### config.mk
export PLATFORM = asap7
export DESIGN_NAME = vga_sync_gen
export DESIGN_NICKNAME = d
export VERILOG_FILES = /design/src/rtl/vga_timing_pkg.sv /design/src/rtl/vga_pixel_div.sv /design/src/rtl/vga_sync_gen.sv
export SDC_FILE = /design/constraint.sdc
export NUM_CORES = 1
export LEC_CHECK = 0
export BUFFER_PORTS_ARGS = -buffer_cell BUFx2_ASAP7_75t_R
export CORE_MARGIN = 1.5
export CORE_UTILIZATION = 45
export CORNER = WC
export DETAILED_ROUTE_END_ITERATION = 8
export PLACE_DENSITY = 0.75
export REMOVE_ABC_BUFFERS = 1
export SETUP_SLACK_MARGIN = 2.0
export SLEW_MARGIN = 25
export SYNTH_ARGS = -nofsm -noshare
export SYNTH_HDL_FRONTEND = slang
export SYNTH_HIERARCHICAL = 1
export SYNTH_MINIMUM_KEEP_SIZE = 0
export SYNTH_SLANG_ARGS = --single-unit
### constraint.sdc
# times in ps, capacitances in fF
create_clock -name clk -period 490 [get_ports clk]
set_input_delay 0 -clock clk [delete_from_list [all_inputs] [get_ports clk]]
set_output_delay 0 -clock clk [all_outputs]
set_load 1 [all_outputs]
### src/rtl/vga_timing_pkg.sv
// Shared VGA 640x480@60 timing defaults, coordinate width and window helper.
package vga_timing_pkg;

  localparam int COORD_W = 10;
  localparam int DIV_W   = 4;

  localparam int DEF_H_DISPLAY = 640;
  localparam int DEF_H_FRONT   = 16;
  localparam int DEF_H_SYNC    = 96;
  localparam int DEF_H_BACK    = 48;
  localparam int DEF_V_DISPLAY = 480;
  localparam int DEF_V_FRONT   = 10;
  localparam int DEF_V_SYNC    = 2;
  localparam int DEF_V_BACK    = 33;

  localparam int H_TOTAL = DEF_H_DISPLAY + DEF_H_FRONT + DEF_H_SYNC + DEF_H_BACK;
  localparam int V_TOTAL = DEF_V_DISPLAY + DEF_V_FRONT + DEF_V_SYNC + DEF_V_BACK;

  localparam int HSYNC_START = DEF_H_DISPLAY + DEF_H_FRONT;
  localparam int HSYNC_END   = HSYNC_START + DEF_H_SYNC;
  localparam int VSYNC_START = DEF_V_DISPLAY + DEF_V_FRONT;
  localparam int VSYNC_END   = VSYNC_START + DEF_V_SYNC;

  // Half-open window test lo <= v < hi, all unsigned coordinates.
  function automatic logic in_window(input logic [COORD_W-1:0] v,
                                     input logic [COORD_W-1:0] lo,
                                     input logic [COORD_W-1:0] hi);
    return (v >= lo) && (v < hi);
  endfunction

endpackage

### src/rtl/vga_pixel_div.sv
// Mod-CLK_DIV clock divider producing a one-clk pixel_tick strobe.
module vga_pixel_div
  import vga_timing_pkg::*;
#(
  parameter int CLK_DIV = 4
) (
  input  logic clk,
  input  logic reset,
  output logic pixel_tick
);

  localparam logic [DIV_W-1:0] D_LAST = DIV_W'(CLK_DIV - 1);

  logic [DIV_W-1:0] d;

  // Free-running divide counter; strobe registered from the terminal count.
  always_ff @(posedge clk) begin
    if (reset) begin
      d          <= '0;
      pixel_tick <= 1'b0;
    end else begin
      d          <= (d == D_LAST) ? '0 : d + 1'b1;
      pixel_tick <= (d == D_LAST);
    end
  end

endmodule

### src/rtl/vga_sync_gen.sv
// VGA timing master: raster counters, registered sync/video_on aligned with
// the coordinates. Define VGA_SYNC_FRAME_TICK_EN to add the frame_tick port.
module vga_sync_gen
  import vga_timing_pkg::*;
#(
  parameter int CLK_DIV   = 4,
  parameter int H_DISPLAY = DEF_H_DISPLAY,
  parameter int H_FRONT   = DEF_H_FRONT,
  parameter int H_SYNC    = DEF_H_SYNC,
  parameter int H_BACK    = DEF_H_BACK,
  parameter int V_DISPLAY = DEF_V_DISPLAY,
  parameter int V_FRONT   = DEF_V_FRONT,
  parameter int V_SYNC    = DEF_V_SYNC,
  parameter int V_BACK    = DEF_V_BACK,
  parameter bit SYNC_POL  = 1'b0
) (
  input  logic               clk,
  input  logic               reset,
  output logic               pixel_tick,
  output logic [COORD_W-1:0] pixel_x,
  output logic [COORD_W-1:0] pixel_y,
  output logic               video_on,
  output logic               hsync,
  output logic               vsync
`ifdef VGA_SYNC_FRAME_TICK_EN
  ,
  output logic               frame_tick
`endif
);

  localparam logic [COORD_W-1:0] H_LAST   = COORD_W'(H_DISPLAY + H_FRONT + H_SYNC + H_BACK - 1);
  localparam logic [COORD_W-1:0] V_LAST   = COORD_W'(V_DISPLAY + V_FRONT + V_SYNC + V_BACK - 1);
  localparam logic [COORD_W-1:0] H_VIS    = COORD_W'(H_DISPLAY);
  localparam logic [COORD_W-1:0] V_VIS    = COORD_W'(V_DISPLAY);
  localparam logic [COORD_W-1:0] HS_START = COORD_W'(H_DISPLAY + H_FRONT);
  localparam logic [COORD_W-1:0] HS_END   = COORD_W'(H_DISPLAY + H_FRONT + H_SYNC);
  localparam logic [COORD_W-1:0] VS_START = COORD_W'(V_DISPLAY + V_FRONT);
  localparam logic [COORD_W-1:0] VS_END   = COORD_W'(V_DISPLAY + V_FRONT + V_SYNC);

  logic [COORD_W-1:0] x_next;
  logic [COORD_W-1:0] y_next;

  vga_pixel_div #(
    .CLK_DIV(CLK_DIV)
  ) u_div (
    .clk       (clk),
    .reset     (reset),
    .pixel_tick(pixel_tick)
  );

  // Next raster position: step only in a cycle where pixel_tick is high.
  always_comb begin
    x_next = pixel_x;
    y_next = pixel_y;
    if (pixel_tick) begin
      if (pixel_x == H_LAST) begin
        x_next = '0;
        y_next = (pixel_y == V_LAST) ? '0 : pixel_y + 1'b1;
      end else begin
        x_next = pixel_x + 1'b1;
      end
    end
  end

  // Coordinates and decoded timing share one edge, so they never skew.
  always_ff @(posedge clk) begin
    if (reset) begin
      pixel_x  <= '0;
      pixel_y  <= '0;
      video_on <= 1'b0;
      hsync    <= ~SYNC_POL;
      vsync    <= ~SYNC_POL;
    end else begin
      pixel_x  <= x_next;
      pixel_y  <= y_next;
      video_on <= (x_next < H_VIS) && (y_next < V_VIS);
      hsync    <= in_window(x_next, HS_START, HS_END) ? SYNC_POL : ~SYNC_POL;
      vsync    <= in_window(y_next, VS_START, VS_END) ? SYNC_POL : ~SYNC_POL;
    end
  end

`ifdef VGA_SYNC_FRAME_TICK_EN
  logic frame_wrap;
  assign frame_wrap = pixel_tick && (pixel_x == H_LAST) && (pixel_y == V_LAST);

  // One-clk strobe on the edge where the raster returns to (0,0).
  always_ff @(posedge clk) begin
    if (reset) begin
      frame_tick <= 1'b0;
    end else begin
      frame_tick <= frame_wrap;
    end
  end
`endif

endmodule

==> results.tsv, run 1 <==
metric	value	unit
outcome	finished, final reports clean	
power_switching	17.3	µW
power	78.4	µW
synthCells	167	
yosys_warnings	33	
drc	0	
end_kind	register	
ir_drop	0.937	mV
die_w	9.89	µm
slew_headroom	0.557	
io_pins	26	
hp-class	input pin to register	
drv_cap	0	
critPathLaunch	pixel_x[1]	
cts.path.max_buffers	2	
setup_viol	0	
layout_common_cells	BUFx2 (36), DFFHQNx1 (28), INVx1 (27)	
avgRoutedWirePerCell	1.58	µm
syn_area_per_cell	0.128	µm²
cp.arrival	513	ps
finalClockSkew	7.25	ps
grt_max_degree	15	
worst-r2r-setup-slack	32	ps
finalHoldViolCount	0	
cts_made_buffers	3	
path_clk_slew	68	ps
ys_seq_area_frac	0.382	
grt_usage	0.0515	
rsz0062_at_grt	false	
fin_crit_sh	0.935	
overflow	0	
area_delta_synth_final	15.6	%
rr_worst_depth	5	
criticalPathCategory	register to register	
rows	25	
nets	200	
cp-endpoint	pixel_y[8]	
coreArea	46.3	µm²
detail-route-antenna-nets	0	
io_buffers	25	
drt_iter0_drc	41	
r2r_start	pixel_x[1]	
hpwl	297	µm
worstMarginPinSlew	142	ps
timing.rr.end	pixel_y[8]	
place.gp.congestion	0.532	
die_area	97.8	µm²
p_leak	0.338	µW
hold_slack	20.4	ps
routed_wl	389	µm
syn-cell-area	21.4	µm²
fin_setup_tns	0	ps
num_vias	1504	
final_util	0.534	
cts_root_buf	BUFx2	
final_common_cell	BUFx2	
die_h	9.89	µm
fmax	2180	MHz
first_pass_iters	5	
via_per_inst	6.11	
final_cell_area	24.7	µm²
p_sw_frac	0.221	
fillers	245	
final_layout_size_suffix_gt1_frac	0.418	
diodes	0	
power.clock.fraction	0.251	
grt_pass1_vias	1431	
comb_power_share	0.057	
cts_tree	built	
pwr-share-seq	0.692	
cp.required	545	ps
grt_pass1_wl	667	µm
initial_core_util	0.461	
htreeDepth	1	
p_int	60.7	µW
insertion_delay	75	ps
fin_crit	458	ps
worst_setup_path_start_kind	register	
post_dp_cell_area	24.3	µm²
path_max_fanout	12	
power.density	3170	nW/µm²
clock_sinks	28	
ys_seq_elements	28	
drv_slew	0	
ys_types	34	
## how the worst min path moves through the flow
stage | startpoint | end | cells past startpoint
floorplan | reset | u_div/d[2] | 1
global placement | reset | u_div/d[2] | 2
detailed placement | reset | u_div/d[2] | 2
CTS | reset | u_div/d[3] | 5
global route | reset | u_div/d[3] | 5
finish | reset | u_div/d[3] | 5
## stage by stage
stage	setup slack, ps	std cells
after floorplan	49.2	160
after global placement	45.5	240
after detailed placement	40.8	240
after CTS	33.6	246
after global routing	22.1	246
final	32.0	246
## synth_stat cells (all sizes together)
| cell | number | area share |
|---|---|---|
| INV | 29 | 0.061 |
| DFFHQN | 28 | 0.38 |
| AND2 | 13 | 0.053 |
| AND3 | 13 | 0.053 |
| OR4 | 10 | 0.051 |
| XNOR2 | 8 | 0.062 |
| BUF | 7 | 0.035 |
| OR3 | 7 | 0.029 |
| OR5 | 7 | 0.040 |
| AO21 | 5 | 0.020 |
| NOR2 | 5 | 0.023 |
| OA21 | 5 | 0.024 |
| OR2 | 5 | 0.022 |
| AND4 | 4 | 0.020 |
| AOI21 | 4 | 0.022 |
| NAND2 | 4 | 0.016 |
| OA211 | 4 | 0.022 |
| OA31 | 2 | 0.020 |
| OAI21 | 2 | 0.011 |
| AND5 | 1 | 0.0055 |
| AO32 | 1 | 0.0055 |
| AOI22 | 1 | 0.0068 |
| NOR3 | 1 | 0.0075 |
| XOR2 | 1 | 0.0075 |
## cell type report
class                           instances  area, µm²  share of cell area
Multi-Input combinational cell        103       11.1               0.451
Tap cell                               50       1.46              0.0590
Inverter                               29       1.31              0.0531
Timing Repair Buffer                   33       2.41              0.0974
Clock buffer                            3      0.219             0.00885
Sequential cell                        28       8.16               0.331
## logic make-up after synthesis
| logic type | share of synthesized area |
|---|---|
| buf+inv | 0.0962 |
| xor+xnor | 0.0696 |
| simple gates | 0.320 |
| compound gates | 0.132 |
| flops | 0.382 |
## power groups by stage
stage	clock network (µW)	logic, µW	registers, µW
2_1_floorplan	0	2.97	56.4
6_report	19.7	4.47	54.2
4_1_cts	20.0	4.52	54.2
5_1_grt	21.7	4.74	54.3
3_5_place_dp	0	4.13	56.4
3_3_place_gp	0	4.10	56.4
## worst max-delay path, cell delays in order (launching register included)
cell      delay (ps)
DFFHQNx1         104
OR2x2             51
OR4x1            107
OR5x2            111
OAI21x1           23
AND3x1            39
## what timing repair did
| action | CTS | global route |
|---|---|---|
| setup buffers | 0 | 0 |
| endpoints found under the hold margin | 10 | 0 |
| resized for setup | 0 | 0 |
| hold buffers | 3 | 0 |
| endpoints found under the setup margin | 0 | 0 |
## routing by layer
layer  routed length (µm)  up-vias  global-route usage
M1                      -      625                   -
M6                      0        0                   0
M2                    157      776               0.116
M4                     40       15              0.0197
M5                     10        0              0.0149
M7                      0        -                   0
M3                    181       88              0.0995
## registers in the layout, indices dropped and copies added, names as in the netlist
signal / flops
pixel_x: 10
pixel_y: 10
video_on: 1
u_div/d: 4
u_div/pixel_tick: 1
vsync: 1
hsync: 1
No activity file was read; power rests on OpenSTA's default activity.
==> run 2, diff against run 1 <==
CORE_MARGIN = 3   (was 1.5)
==> run 2 against run 1 <==
Compared with the run above:
- count of clock-buffer cells in the layout up 1
- clock skew up 1.3 ps
- clock power up 21%
- global-route usage is 1.9 points lower
- critical path depth stayed put
- critical path type unchanged
- total power is 5.0% higher
- die area grew 70%
- non-clock buffer count is the same
- wire length rose by 12%
==> results.tsv, run 2 (synthesis gave the netlist of run 1 again) <==
metric	value	unit	change
critPathLaunch	pixel_x[0]		was pixel_x[1]
fin_setup_tns	0	ps	unchanged
timing.rr.end	vsync		was pixel_y[8]
die_h	12.9	µm	was 9.89 µm
grt_max_degree	16		was 15
outcome	finished, final reports clean		unchanged
worst-r2r-setup-slack	43	ps	was 32 ps
setup_viol	0		unchanged
drc	0		unchanged
detail-route-antenna-nets	0		unchanged
dp_slack	50.8	ps	was 40.8 ps
final_common_cell	BUFx2		unchanged
initial_core_util	0.481		was 0.461
insertion_delay	79	ps	was 75 ps
cp.required	572	ps	was 545 ps
die_w	12.9	µm	was 9.89 µm
finalHoldViolCount	0		unchanged
cts_root_buf	BUFx2		unchanged
coreArea	44.4	µm²	was 46.3 µm²
final.setup.worst_slack	42.9	ps	was 32.0 ps
cp.arrival	529	ps	was 513 ps
drv_slew	0		unchanged
criticalPathCategory	register to register		unchanged
place.gp.congestion	0.513		was 0.532
io_pins	26		unchanged
worstMarginPinSlew	130	ps	was 142 ps
cp-endpoint	vsync		was pixel_y[8]
grt_usage	0.0321		was 0.0515
first_pass_iters	4		was 5
diodes	0		unchanged
fin_crit_sh	0.912		was 0.935
via_per_inst	6.29		was 6.11
top_regs	pixel_x: 10 flops, pixel_y: 10 flops, u_div/d: 4 flops		unchanged
cts_tree	built		unchanged
ir_drop	1.11	mV	was 0.937 mV
nets	200		unchanged
rr_worst_depth	5		unchanged
worst_setup_path_start_kind	register		unchanged
path_max_fanout	8		was 12
rsz0062_at_grt	false		unchanged
grt_pass1_wl	693	µm	was 667 µm
die_area	166	µm²	was 97.8 µm²
routed_wl	437	µm	was 389 µm
hp-class	input pin to register		unchanged
r2r_start	pixel_x[0]		was pixel_x[1]
grt_pass1_vias	1447		was 1431
fin_crit	447	ps	was 458 ps
rows	24		was 25
drt_iter0_drc	47		was 41
end_kind	register		unchanged
layout_common_cells	BUFx2 (36), DFFHQNx1 (28), INVx1 (27)		unchanged
p_leak	0.340	µW	was 0.338 µW
fmax	2240	MHz	was 2180 MHz
finalClockSkew	8.59	ps	was 7.25 ps
power.density	3320	nW/µm²	was 3170 nW/µm²
io_buffers	25		unchanged
cts.path.max_buffers	2		unchanged
drv_cap	0		unchanged
clock_sinks	28		unchanged
slew_headroom	0.593		was 0.557
htreeDepth	1		unchanged
final_layout_size_suffix_gt1_frac	0.421		was 0.418
avgRoutedWirePerCell	1.78	µm	was 1.58 µm
hpwl	349	µm	was 297 µm
path_clk_slew	72	ps	was 68 ps
overflow	0		unchanged
area_delta_synth_final	15.9	%	was 15.6%
cts_made_buffers	3		unchanged
num_vias	1542		was 1504
run 2: cell count changes in the layout (fill, tap and decap cells not counted):
| cell | previous run | this run |
|---|---|---|
| BUFx4f | 0 | 1 |
run 2: how the worst min path moves through the flow:
| stage | from | end | slack (ps) | cells past startpoint |
|---|---|---|---|---|
| floorplan | reset | u_div/d[2] | -9 | 1 |
| global placement | reset | u_div/d[2] | 43 | 2 |
| detailed placement | reset | u_div/d[2] | 43 | 2 |
| CTS | reset | u_div/d[3] | 15 | 5 |
| global route | reset | u_div/d[3] | 14 | 5 |
| finish | reset | u_div/d[3] | 17 | 5 |
run 2: area by class of cell:
class,count,area (µm²)
Clock buffer,4,0.335
Fill cell,243,19.7
Inverter,29,1.31
Multi-Input combinational cell,103,11.1
Sequential cell,28,8.16
Tap cell,48,1.40
Timing Repair Buffer,33,2.41
run 2: routing by layer:
metal	track usage	vias up	wire, µm
M1	-	626	-
M2	0.0712	813	174
M3	0.0562	88	189
M4	0.0198	15	57
M5	0.00997	0	16
M6	0	0	0
M7	0	-	0
run 2: power breakdown:
group / internal, µW / total [µW] / switching (µW) / leakage, µW
registers: 53.6 / 54.3 / 0.659 / 0.0732
clock network: 7.87 / 23.8 / 15.9 / 0.00471
logic: 2.12 / 4.23 / 1.85 / 0.262
total: 63.6 / 82.3 / 18.4 / 0.340
run 2: through the flow:
stage,util,area (µm²),power (µW),hold WS [ps],cells
after global routing,0.557,24.8,84.5,13.9,245
after global placement,0.543,24.1,60.4,42.6,237
after floorplan,-,20.6,59.4,-8.68,160
after CTS,0.557,24.8,82.7,14.9,245
after detailed placement,0.543,24.1,60.4,42.6,237
final,0.557,24.8,82.3,16.6,245
run 2: timing repair:
item,CTS,global route
resized for setup,0,0
hold buffers,4,0
hold endpoints to repair,10,0
endpoints found under the setup margin,0,0
setup buffers,0,0
run 2: critical path, stage by stage, from the launching register on:
cell      delay [ps]
DFFHQNx1         113
OR2x2             52
OR4x1             89
OR5x1             87
XNOR2x1           41
OR4x2             68
==> run 3, diff against run 2 <==
ABC_AREA = 1   (was unset)
PLACE_DENSITY = 0.74   (was 0.75)
==> run 3 against run 2 <==
Compared with the run above:
- register-to-register slack lost 2 ps
- synthesized cell count grew 28%
- critical path depth increased by 5
- clock power about the same
- fmax fell by 0.38%
- clock skew rose by 0.55 ps
- first-iteration DRC count is 32% lower
- count of clock-buffer cells in the layout unchanged
- critical path type unchanged
- largest cell class unchanged
- highest routed layer unchanged
==> results.tsv, run 3 <==
metric	value	unit	change
finalHoldViolCount	0		unchanged
path_clk_slew	73	ps	was 72 ps
coreArea	55.1	µm²	was 44.4 µm²
pwr-share-seq	0.654		was 0.660
rsz0062_at_grt	false		unchanged
first_pass_iters	2		was 4
hold_slack	10.1	ps	was 16.6 ps
grt_pass1_vias	1528		was 1447
drv_slew	0		unchanged
setup_viol	0		unchanged
placed_cells	286		was 237
cts_tree	built		unchanged
grt_usage	0.0303		was 0.0321
drc	0		unchanged
syn-cell-area	25.9	µm²	was 21.4 µm²
cts_root_buf	BUFx2		unchanged
drt_iter0_drc	32		was 47
power_switching	19.8	µW	was 18.4 µW
multi_input_area	14.8	µm²	was 11.1 µm²
fmax	2230	MHz	was 2240 MHz
drv_cap	0		unchanged
fin_setup_tns	0	ps	unchanged
slew_headroom	0.592		was 0.593
comb_power_share	0.062		was 0.051
worstMarginPinSlew	130	ps	about the same
worst-r2r-setup-slack	41	ps	was 43 ps
rows	27		was 24
ys_types	28		was 34
cts_made_buffers	3		unchanged
top_regs	pixel_x: 10 flops, pixel_y: 10 flops, u_div/d: 4 flops		unchanged
overflow	0		unchanged
ys_seq_area_frac	0.315		was 0.382
outcome	finished, final reports clean		unchanged
fillers	307		was 243
final_layout_size_suffix_gt1_frac	0.318		was 0.421
grt_pass1_wl	717	µm	was 693 µm
layout.cells.non_filler	293		was 245
layout_common_cells	NOR2x1 (35), BUFx2 (32), INVx1 (30)		was BUFx2 (36), DFFHQNx1 (28), INVx1 (27)
cp.required	549	ps	was 572 ps
end_kind	register		unchanged
avgRoutedWirePerCell	1.54	µm	was 1.78 µm
p_int	63.6	µW	about the same
p_sw_frac	0.236		was 0.224
synthCells	213		was 167
hp-class	input pin to register		unchanged
detail-route-antenna-nets	0		unchanged
nets	242		was 200
syn_area_per_cell	0.122	µm²	was 0.128 µm²
final_common_cell	NOR2x1		was BUFx2
yosysTopAreaCell	DFFHQNx1		unchanged
via_per_inst	5.57		was 6.29
synth.most_common_cell	NOR2x1		was DFFHQNx1
power.density	2870	nW/µm²	was 3320 nW/µm²
finalClockSkew	9.14	ps	was 8.59 ps
routed_wl	451	µm	was 437 µm
insertion_delay	79	ps	about the same
cts.path.max_buffers	2		unchanged
p_leak	0.374	µW	was 0.340 µW
hpwl	383	µm	was 349 µm
diodes	0		unchanged
synthFlopType	DFFHQNx1		unchanged
num_vias	1632		was 1542
die_w	13.6	µm	was 12.9 µm
synthTopCellsByArea	DFFHQNx1 (32%), NOR2x1 (12%), NAND2x1 (6.8%), AND2x2 (5.4%), OAI21x1 (5.4%)		was DFFHQNx1 (38%), INVx1 (5.5%), AND2x2 (5.3%), AND3x1 (5.3%), XNOR2x2 (3.8%)
ir_drop	1.07	mV	was 1.11 mV
place.gp.congestion	0.534		was 0.513
criticalPathCategory	register to register		unchanged
worst_setup_path_start_kind	register		unchanged
regArea	8.16	µm²	unchanged
clock_sinks	28		unchanged
yosys_warnings	33		unchanged
cp.arrival	508	ps	was 529 ps
die_area	185	µm²	was 166 µm²
area_delta_synth_final	12.5	%	was 15.9%
initial_core_util	0.470		was 0.481
fin_crit	449	ps	was 447 ps
htreeDepth	1		unchanged
path_max_fanout	10		was 8
post-cts-setup-buffers	0		unchanged
grt_max_degree	16		unchanged
power.clock.fraction	0.284		was 0.289
async_reset_ff_frac	0		unchanged
io_pins	26		unchanged
die_h	13.6	µm	was 12.9 µm
fin_crit_sh	0.916		was 0.912
io_buffers	25		unchanged
synth_common_cells	NOR2x1 (35), INVx1 (30), DFFHQNx1 (28)		was DFFHQNx1 (28), INVx1 (27), AND2x2 (13), AND3x1 (13), OR3x1 (7)
synth_top_area_frac	0.315		was 0.382
ys_seq_elements	28		unchanged
==> run 3: final timing paths <==
check                   from         end  cells after the start
setup / recovery  pixel_x[4]       vsync                     10
hold / removal         reset  pixel_x[0]                      5
setup reg to reg  pixel_x[4]       vsync                     10
hold reg to reg   u_div/d[1]  u_div/d[1]                      2
==> run 3: power by group through the flow <==
stage               logic, µW  registers, µW  clock network (µW)
finish                   5.18           54.8                23.8
CTS                      5.26           54.8                24.4
floorplan                3.63           56.9                   0
global route             5.51           54.9                25.6
detailed placement       4.93           57.0                   0
global placement         4.88           57.0                   0
==> run 3: kinds of logic (layout without fill, tap and decap cells) <==
group | count (synthesis) | count (layout) | share of synthesized area
and+or+nand+nor | 105 | 105 | 0.428
buffers and inverters | 49 | 75 | 0.112
AOI/OAI and AO/OA | 28 | 28 | 0.127
DFF | 28 | 28 | 0.315
xor gates and xnor gates | 3 | 3 | 0.0186
==> run 3: area by class of cell <==
type	instances	share of cell area
multi-input cells	136	0.509
flip-flops and latches	28	0.280
inverters	42	0.0730
repair buffers	29	0.0725
well taps	54	0.0540
clock buffers	4	0.0115
==> run 3: timing repair <==
action                     CTS  global route
gates resized for setup      0             0
hold endpoints to repair    10             0
setup endpoints to repair    0             0
hold buffers                 3             0
==> run 3: worst max-delay path, cell delays in order (launching register included) <==
cell and delay, ps:
DFFHQNx1 143, INVx6 26, NAND2x2 22, NOR2x2 30, NAND3x2 56, OAI21x1 43
INVx2 20, NOR3x1 19, NAND2x1 26, NOR2x1 25, NAND2x2 17
==> run 3: through the flow <==
stage / total power, µW / utilization / setup WS, ps / cell area, µm²
after floorplan: 60.5 / - / 66.8 / 25.1
after detailed placement: 61.9 / 0.519 / 50.9 / 28.6
after CTS: 84.4 / 0.529 / 39.9 / 29.2
final: 83.7 / 0.529 / 41.2 / 29.2
after global placement: 61.8 / 0.519 / 55.2 / 28.6
after global routing: 86.0 / 0.529 / 18.8 / 29.2
==> run 3: metal layers <==
metal / wire (µm) / part of all wire / vias to the layer above / GRT usage
M3: 214 / 0.47 / 60 / 0.0616
M6: 0 / 0 / 0 / 0
M1: - / - / 702 / -
M7: 0 / 0 / - / 0
M4: 40 / 0.089 / 18 / 0.0148
M5: 16 / 0.035 / 0 / 0.00663
M2: 180 / 0.40 / 852 / 0.0631
